$ cat src/rtl/game_ctrl.sv
// Game-level sequencer: IDLE/RUN/OVER FSM, score tick prescaler, per-frame RNG step,
// restart dwell timer and a BCD high-score register.
module game_ctrl #(
  parameter int unsigned TICK_DIV    = 1,
  parameter int unsigned OVER_FRAMES = 60
) (
  input  logic        clk,
  input  logic        rst_n,
  input  logic        start_btn,
  input  logic        collision,
  input  logic        frame_end,
  input  logic [15:0] score_in,
  output logic        game_start,
  output logic        game_over,
  output logic        score_tick,
  output logic        rng_step,
  output logic [1:0]  game_state,
  output logic [15:0] high_score,
  output logic        new_high
);

  localparam logic [1:0] S_IDLE = 2'b00;
  localparam logic [1:0] S_RUN  = 2'b01;
  localparam logic [1:0] S_OVER = 2'b10;

  localparam logic [7:0] TICK_LAST = 8'(TICK_DIV - 1);
  localparam logic [7:0] OVER_LIM  = 8'(OVER_FRAMES);

  logic [1:0]  state_q, state_d;
  logic [7:0]  presc_q, presc_d;
  logic [7:0]  dwell_q, dwell_d;
  logic        btn_q, btn_d;
  logic        start_q, start_d;
  logic        over_q, over_d;
  logic        tick_q, tick_d;
  logic        rng_q, rng_d;
  logic [15:0] hs_q, hs_d;
  logic        nh_q, nh_d;
  logic        start_edge;

  assign start_edge = start_btn & ~btn_q;

  always_comb begin
    state_d = state_q;
    presc_d = presc_q;
    dwell_d = dwell_q;
    btn_d   = start_btn;
    start_d = 1'b0;
    over_d  = 1'b0;
    tick_d  = 1'b0;
    rng_d   = 1'b0;
    hs_d    = hs_q;
    nh_d    = nh_q;

    // Final score is judged in the cycle game_over is visible, i.e. the first OVER cycle.
    if (over_q && (score_in > hs_q)) begin
      hs_d = score_in;
      nh_d = 1'b1;
    end

    case (state_q)
      S_IDLE: begin
        if (start_edge) begin
          state_d = S_RUN;
          start_d = 1'b1;
          presc_d = 8'd0;
          nh_d    = 1'b0;
        end
      end
      S_RUN: begin
        if (collision) begin
          state_d = S_OVER;
          over_d  = 1'b1;
          dwell_d = 8'd0;
        end else if (frame_end) begin
          rng_d = 1'b1;
          if (presc_q == TICK_LAST) begin
            presc_d = 8'd0;
            tick_d  = 1'b1;
          end else begin
            presc_d = presc_q + 8'd1;
          end
        end
      end
      S_OVER: begin
        if (frame_end && (dwell_q != OVER_LIM)) dwell_d = dwell_q + 8'd1;
        // An early press is simply dropped; the edge detector already consumed it.
        if (start_edge && (dwell_q == OVER_LIM)) begin
          state_d = S_RUN;
          start_d = 1'b1;
          presc_d = 8'd0;
          nh_d    = 1'b0;
        end
      end
      default: state_d = S_IDLE;
    endcase
  end

  always_ff @(posedge clk or negedge rst_n) begin
    if (!rst_n) begin
      state_q <= S_IDLE;
      presc_q <= 8'd0;
      dwell_q <= 8'd0;
      btn_q   <= 1'b0;
      start_q <= 1'b0;
      over_q  <= 1'b0;
      tick_q  <= 1'b0;
      rng_q   <= 1'b0;
      hs_q    <= 16'h0000;
      nh_q    <= 1'b0;
    end else begin
      state_q <= state_d;
      presc_q <= presc_d;
      dwell_q <= dwell_d;
      btn_q   <= btn_d;
      start_q <= start_d;
      over_q  <= over_d;
      tick_q  <= tick_d;
      rng_q   <= rng_d;
      hs_q    <= hs_d;
      nh_q    <= nh_d;
    end
  end

  assign game_start = start_q;
  assign game_over  = over_q;
  assign score_tick = tick_q;
  assign rng_step   = rng_q;
  assign game_state = (state_q == 2'b11) ? S_IDLE : state_q;
  assign high_score = hs_q;
  assign new_high   = nh_q;

endmodule

$ cat config.mk
export PLATFORM = ihp-sg13g2
export DESIGN_NAME = game_ctrl
export DESIGN_NICKNAME = d
export VERILOG_FILES = /design/src/rtl/game_ctrl.sv
export SDC_FILE = /design/constraint.sdc
export NUM_CORES = 1
export LEC_CHECK = 0
export CORE_MARGIN = 24
export CORE_UTILIZATION = 45
export CTS_CLUSTER_SIZE = 8
export DETAILED_ROUTE_END_ITERATION = 8
export DONT_BUFFER_PORTS = 1
export SETUP_SLACK_MARGIN = 0.05
export SYNTH_ARGS = -nofsm -noshare
export SYNTH_HDL_FRONTEND = slang
export SYNTH_SLANG_ARGS = --single-unit
$ cat constraint.sdc
create_clock -name clk -period 2.45 [get_ports clk]
set_input_delay 0.6125 -clock clk [delete_from_list [all_inputs] [get_ports clk]]
set_output_delay 0.6125 -clock clk [all_outputs]
set_load 0.02 [all_outputs]
==> results of run 1 <==
-- per-stage QoR --
step	instance area [um2]	utilization, %	hold WS (ps)	power (uW)	worst slack [ps]
after global routing	3780	48.0	354	2050	674
after CTS	3780	48.0	322	1960	791
after floorplan	3720	-	274	1610	744
after detailed placement	3650	46.3	310	1690	556
final	3780	48.0	325	1940	774
after global placement	3650	46.3	297	1680	576
-- worst max-delay path: cells and delay by family --
family | cells | cell delay (ps)
and+or+nand+nor | 5 | 660
muxes | 1 | 230
buffers and inverters | 1 | 220
xor gates and xnor gates | 1 | 80
-- area by class of cell --
type	count	area [um2]	share of cell area, %
flip-flops and latches	40	1960	51.8
inverters	10	54.4	1.44
multi-input cells	147	1620	42.7
repair buffers	3	21.8	0.576
clock buffers	9	131	3.45
-- power by group --
part / total (uW) / switching [uW] / internal, uW
logic: 338 / 144 / 194
clock network: 275 / 140 / 134
registers: 1330 / 207 / 1120
total: 1940 / 491 / 1450
-- cells in the mapped netlist (3+ instances only) --
cell / count
nand4_1: 7
inv_1: 10
xor2_1: 10
mux2_2: 5
dfrbpq_1: 40
nand2_1: 16
nor2b_1: 8
nor2_1: 19
nand3_1: 10
mux2_1: 11
a21oi_1: 6
a221oi_1: 4
nand2b_1: 14
o21ai_1: 11
nor4_1: 3
xnor2_1: 10
-- state kept, by name (all words and copies together), names as in the netlist, 2 cells and up --
| signal | count |
|---|---|
| presc_q | 8 |
| high_score | 16 |
| state_q | 2 |
| dwell_q | 8 |
-- routing by layer --
| metal | global-route usage [%] | share of wire (%) | routed length, um |
|---|---|---|---|
| Metal4 | 0 | 1.2 | 69 |
| Metal5 | 0 | 0 | 0 |
| Metal2 | 10.3 | 51 | 2990 |
| Metal3 | 7.44 | 48 | 2770 |
-- path summary, 6_finish.rpt --
check	start	to	slack, ps	depth (start not counted)
worst max register to register	high_score[7]$_DFFE_PN0P_	high_score[2]$_DFFE_PN0P_	830	8
worst min-delay path	state_q[0]$_DFFE_PN0P_	dwell_q[1]$_DFFE_PN0P_	320	1
worst max-delay path	score_in[6]	high_score[2]$_DFFE_PN0P_	770	8
worst min register to register	state_q[0]$_DFFE_PN0P_	dwell_q[1]$_DFFE_PN0P_	320	1
min in group asynchronous	rst_n	presc_q[0]$_DFFE_PN0P_	490	0
max in group asynchronous	rst_n	high_score[3]$_DFFE_PN0P_	1930	0
-- cell families after synthesis --
logic type / after synthesis / synth area share (%)
buf+inv: 15 / 3.95
mux: 16 / 8.04
flops: 40 / 52.6
xor+xnor: 20 / 7.80
simple gates: 90 / 21.9
compound gates: 21 / 5.70
==> results.md, run 1 <==
- Port buffer count: 0
- Register area share after synthesis: 52.6%
- Post-Syn Area: 0.00372 mm2
- Synth area leader: dfrbpq_1
- Largest net degree at the start of global routing: 41
- CTS Buf Count: 9
- Status: finished, final reports clean
- Mapped Avg Cell Area: 18.4 um2
- Inst Count DP: 200
- Pins Over Slew Limit: 0
- P per Cell Area: 514 mW/mm2
- Clock Skews: 3.33 ps
- WL final: 5820 um
- Ant. Diodes: 0
- Final Hold Fails: 0
- Most frequent cells in the layout: dfrbpq_1, nor2_1, nand2_1
- Post-layout nets: 232
- Maximum fanout along the worst path: 8
- DRC violation count after routing: 0
- Number of synthesized register bits: 40
- CP endpoint kind: flop
- Period Utilization, post-route: 68.4%
- Synth top area share: 52.6%
- Via count of the routed design: 1371
- Postcts setup bufs: 0
- Post-synthesis cell type count: 29
- CTS sink count: 40
- Least-Margin Pin Slew: 314 ps
- Total number of yosys warnings: 1
- Well Taps: 0
- Area grow syn2layout: 1.61%
- Synth Instances: 202
- Most frequently used flop master after synthesis: dfrbpq_1
- Most common cell after layout, fill and taps aside: dfrbpq_1
- Largest cells by area after synthesis: dfrbpq_1, mux2_1, xnor2_1
- Htree depth: 3
- CTS root buf: buf_4
- Max-fanout violation count: 0
- Final GP Congestion: 0.512
- Critical path cell sequence: xnor2_1 -> nand3_1 -> nor4_2 -> and4_1 -> nand2b_1 -> nand4_1 -> buf_1 -> mux2_2
- Initial drt markers: 117
- Core Area: 0.00789 mm2
- Hold-fix buffers at CTS: 0
- Max Cap Violations: 0
- Vias/cell: 6.56
- Vias in the first global route: 1410
- Non-Filler Instances: 209
- HPWL Detailed: 4340 um
- Worst-path clk slew: 40 ps
- Initial Util: 47.2%
- Peak supply drop: 2.65 mV
- Die W: 139 um
- Io pins: 44
- Tmin final: 1680 ps
- Slew Limit Headroom: 87.5%
- First-pass DRT Iterations: 4
- FP Rows: 23
- Critical Path AT: 1780 ps
- Kind of critical path: in2reg
- HP Class: reg2reg
- CTS tree: built
- Initial antenna violation count: 0
- Routed Antenna Nets: 0
- Die H: 139 um
- Post-CTS sizing: 0
- Global-route wire length before repair: 9300 um
- Worst-path cell with the longest stage delay: mux2_2
- Largest stage delay, worst path: 230 ps
- Synthesized Nets: 223
- Crit start category: input pin
- Worst skew pair latency: 220 ps
- Fraction of layout cells with a size suffix above 1: 8.13%
- DR WL/cell: 27.9 um
- GRT Total Usage: 4.37%
- Number of setup violations in the final report: 0
- Die area: 0.0193 mm2
- Fillers: 447
- Max Fclk: 0.597 GHz
- RSZ-0062 raised after global routing: false
- CTS Buffer Depth: 2
- P_leak: 0.275 uW
- GRT overflow: 0
- Setup TNS: 0 ps
- WP data required: 2560 ps
Note: power is estimated with default switching activity, not from simulation.
==> inputs of run 2 (changes only) <==
clock period = 1.49 ns   (was 2.45 ns; I/O delays follow)
==> results.md, run 2 (synthesis gave the netlist of run 1 again) <==
- Status: finished, final reports clean
- Switching power: 842 uW
- Htree depth: 3
- Worst skew pair latency: 220 ps
- DR WL/cell: 26.0 um
- Worst-path clk slew: 40 ps
- Area grow syn2layout: 8.24%
- Least-Margin Pin Slew: 202 ps
- Most common cell after layout, fill and taps aside: dfrbpq_1
- Well Taps: 0
- Delay-heaviest family, CP: simple AND/OR/NAND/NOR gates
- Max Cap Violations: 0
- CTS root buf: buf_4
- Largest register FFs: 16
- Power share of the combinational group: 26.1%
- Max-fanout violation count: 0
- Vias/cell: 6.09
- First-pass DRT Iterations: 4
- Port buffer count: 0
- WP data required: 1600 ps
- GRT overflow: 0
- HP Class: in2reg
- DRC violation count after routing: 0
- Fillers: 438
- Via count of the routed design: 1430
- Critical path cell sequence: nor2b_1 -> o21ai_1 -> nand4_1 -> o21ai_1 -> nand3_1 -> nand4_1 -> buf_4 -> buf_8 -> mux2_2
- Die W: 139 um
- Initial Util: 47.2%
- Tmin final: 1370 ps
- Ant. Diodes: 0
- Worst-path cell with the longest stage delay: dfrbpq_2
- CP endpoint kind: flop
- FP Rows: 23
- Period Utilization, post-route: 91.7%
- Vias in the first global route: 1464
- Clock Skews: 2.20 ps
- Routed Antenna Nets: 0
- WL final: 6110 um
- Worst R2R Start: high_score[14]$_DFFE_PN0P_
- Sw Share: 25.1%
- Initial antenna violation count: 0
- CTS sink count: 40
- Peak supply drop: 4.33 mV
- Critical Path AT: 1480 ps
- Crit. Startpoint: high_score[14]$_DFFE_PN0P_
- Clock share of power: 13.2%
- Fraction of layout cells with a size suffix above 1: 11.9%
- P_leak: 0.261 uW
- Pins Over Slew Limit: 0
- CTS tree: built
- HP Start: start_btn
- CTS Buffer Depth: 2
- Critical path buffer and inverter count: 2
- Largest stage delay, worst path: 210 ps
- HPWL Detailed: 4700 um
- Final GP Congestion: 0.514
- Number of setup violations in the final report: 0
- Core Area: 0.00789 mm2
- Final Hold Fails: 0
- Post-layout nets: 258
- Max Fclk: 0.732 GHz
- P per Cell Area: 831 mW/mm2
- Most frequent cells in the layout: dfrbpq_1, buf_1, nor2_1
- Fin util: 51.1%
- CTS Buf Count: 9
- Total power: 3350 uW
- Hold_ws: 177 ps
- Maximum fanout along the worst path: 8
- Die H: 139 um
- Internal power: 2510 uW
- GRT Total Usage: 4.51%
- Largest net degree at the start of global routing: 41
- Kind of critical path: reg2reg
- Seq pwr share: 60.7%
- Global-route wire length before repair: 9600 um
- Slew Limit Headroom: 92.0%
- RSZ-0062 raised after global routing: true
- Die area: 0.0193 mm2
- Io pins: 44
- Crit start category: flop
- Initial drt markers: 83
==> run 2: power by group through the flow <==
stage          Combinational, uW  Sequential (uW)  Clock (uW)
3_3_place_gp                 851             2030           0
4_1_cts                      869             2020         459
3_5_place_dp                 861             2040           0
6_report                     873             2030         442
2_1_floorplan                515             2140           0
5_1_grt                      977             2070         500
==> run 2: path summary, 6_finish.rpt <==
kind                                               to  slack, ps  cells past startpoint
setup reg to reg            high_score[2]$_DFFE_PN0P_        120                      9
max in group asynchronous  high_score[15]$_DFFE_PN0P_       1210                      0
hold reg to reg                dwell_q[1]$_DFFE_PN0P_        330                      1
min in group asynchronous      state_q[0]$_DFFE_PN0P_        250                      0
setup / recovery            high_score[2]$_DFFE_PN0P_        120                      9
hold / removal                        btn_q$_DFF_PN0_        180                      0
==> run 2: routing by layer <==
metal	up-vias	routed length [um]	track usage (%)
Metal1	786	-	-
Metal2	636	3240	11.1
Metal3	8	2830	7.37
Metal4	0	43	0
Metal5	-	0	0
==> run 2: cell type report <==
| type | instances | area (um2) | area share (%) |
|---|---|---|---|
| inverters | 10 | 54.4 | 1.35 |
| clock buffers | 9 | 131 | 3.24 |
| flip-flops and latches | 40 | 1970 | 48.9 |
| multi-input cells | 147 | 1620 | 40.3 |
| repair buffers | 29 | 250 | 6.21 |
==> run 2: stage by stage <==
step | setup TNS (ps) | setup slack [ps] | instance area, um2 | cells
2_1_floorplan | 0 | 41.1 | 3720 | 202
3_3_place_gp | -115 | -18.7 | 3850 | 222
3_5_place_dp | -615 | -53.4 | 3850 | 222
4_1_cts | 0 | 118 | 3980 | 231
5_1_grt | 0 | 27.9 | 4030 | 235
6_report | 0 | 124 | 4030 | 235
==> run 2: timing repair <==
| action | 4_1_cts | 5_1_grt |
|---|---|---|
| setup buffers | 0 | 4 |
| gates resized for setup | 0 | 8 |
| endpoints found under the setup margin | 0 | 16 |
| hold buffers | 0 | 0 |
==> inputs of run 3 (changes only) <==
REMOVE_ABC_BUFFERS = 1   (was default)
==> results.md, run 3 (synthesis gave the netlist of run 1 again) <==
- Routed wl Metal3: 3120 um
- CTS Buffer Depth: 2
- Period Utilization, post-route: 91.9%
- Initial antenna violation count: 0
- Maximum fanout along the worst path: 7
- Most frequent cells in the layout: dfrbpq_1, buf_1, nor2_1
- Final GP Congestion: 0.514
- Total power: 3330 uW
- Crit. Startpoint: high_score[7]$_DFFE_PN0P_
- Worst skew pair latency: 220 ps
- HP Class: in2reg
- HPWL Detailed: 4760 um
- Clock Skews: 4.10 ps
- Ant. Diodes: 0
- Setup TNS: 0 ps
- Postcts setup bufs: 0
- R2R setup slack: 120 ps
- Hold-fix buffers at CTS: 0
- Via count of the routed design: 1449
- RSZ-0062 raised after global routing: true
- Final Hold Fails: 0
- First-pass DRT Iterations: 4
- P per Cell Area: 840 mW/mm2
- Initial Util: 47.2%
- WL final: 6180 um
- GRT overflow: 0
- Post-layout nets: 253
- Status: finished, final reports clean
- FP Rows: 23
- Well Taps: 0
- CTS tree: built
- Htree depth: 3
- Post-CTS sizing: 0
- Tmin final: 1370 ps
- Max Cap Violations: 0
- Core Area: 0.00789 mm2
- Pins Over Slew Limit: 0
- Non-Filler Instances: 230
- Area grow syn2layout: 6.38%
- Routed Antenna Nets: 0
- DRT Metal2 WL: 3020 um
- Slew Limit Headroom: 91.9%
- CTS Buf Count: 9
- Initial drt markers: 88
- WP data required: 1590 ps
- Vias in the first global route: 1463
- CTS sink count: 40
- Inst Count DP: 221
- Fin util: 50.2%
- Most common cell after layout, fill and taps aside: dfrbpq_1
- GRT Total Usage: 4.45%
- Worst r2r dst: high_score[3]$_DFFE_PN0P_
- Kind of critical path: reg2reg
- Die H: 139 um
- Port buffer count: 0
- Critical Path AT: 1470 ps
- Largest register FFs: 16
- Number of setup violations in the final report: 0
- CTS root buf: buf_4
- Worst setup endpoint: high_score[3]$_DFFE_PN0P_
- DR WL/cell: 26.9 um
- Io pins: 44
- Largest net degree at the start of global routing: 41
- Max-fanout violation count: 0
- P_leak: 0.265 uW
- Least-Margin Pin Slew: 203 ps
- Worst R2R Start: high_score[7]$_DFFE_PN0P_
- Placement Setup Slack: -58.4 ps
- CP endpoint kind: flop
- Fraction of layout cells with a size suffix above 1: 10.0%
- Max Fclk: 0.730 GHz
- Vias/cell: 6.30
- Die W: 139 um
- Peak supply drop: 4.47 mV
- Die area: 0.0193 mm2
- Metal4 wire length: 39 um
- Worst-path clk slew: 40 ps
- DRC violation count after routing: 0
- Global-route wire length before repair: 9620 um
- Cells on worst reg2reg path: 8
- Crit start category: flop
- Setup WS post-layout: 121 ps
run 3: area by class of cell:
cell class / count / area [um2]
Multi-Input combinational cell: 147 / 1620
Fill cell: 443 / 3930
Clock buffer: 9 / 131
Sequential cell: 40 / 1960
Inverter: 10 / 54.4
Timing Repair Buffer: 24 / 191
run 3: worst min-delay path by stage:
stage	from	endpoint	slack (ps)	cells after the start
3_5_place_dp	state_q[0]$_DFFE_PN0P_	dwell_q[1]$_DFFE_PN0P_	290	1
4_1_cts	start_btn	btn_q$_DFF_PN0_	170	0
6_report	start_btn	btn_q$_DFF_PN0_	180	0
2_1_floorplan	state_q[0]$_DFFE_PN0P_	dwell_q[1]$_DFFE_PN0P_	270	1
3_3_place_gp	state_q[0]$_DFFE_PN0P_	dwell_q[1]$_DFFE_PN0P_	300	1
5_1_grt	start_btn	btn_q$_DFF_PN0_	160	0
run 3: worst max-delay path, stage by stage, from the launching register on:
cell and delay, ps:
dfrbpq_1 190, xnor2_1 90, nand3_1 130, nor4_2 190
a221oi_1 110, nand3_1 60, nand4_1 180, buf_4 160
mux2_2 150
run 3: per-layer routing:
layer   GRT usage [%]  vias up  part of all wire (%)
Metal5              0        -                     0
Metal1              -      782                     -
Metal4              0        0                  0.63
Metal3           7.99        7                    50
Metal2           10.0      660                    49
run 3: power by group:
part | internal, uW | switching (uW)
Clock | 221 | 236
Combinational | 400 | 450
Sequential | 1850 | 169
Total | 2470 | 854
run 3: stage by stage:
stage,instance area [um2],hold WS (ps)
floorplan,3630,274
global placement,3820,301
detailed placement,3820,293
CTS,3950,173
global route,3960,158
finish,3960,181
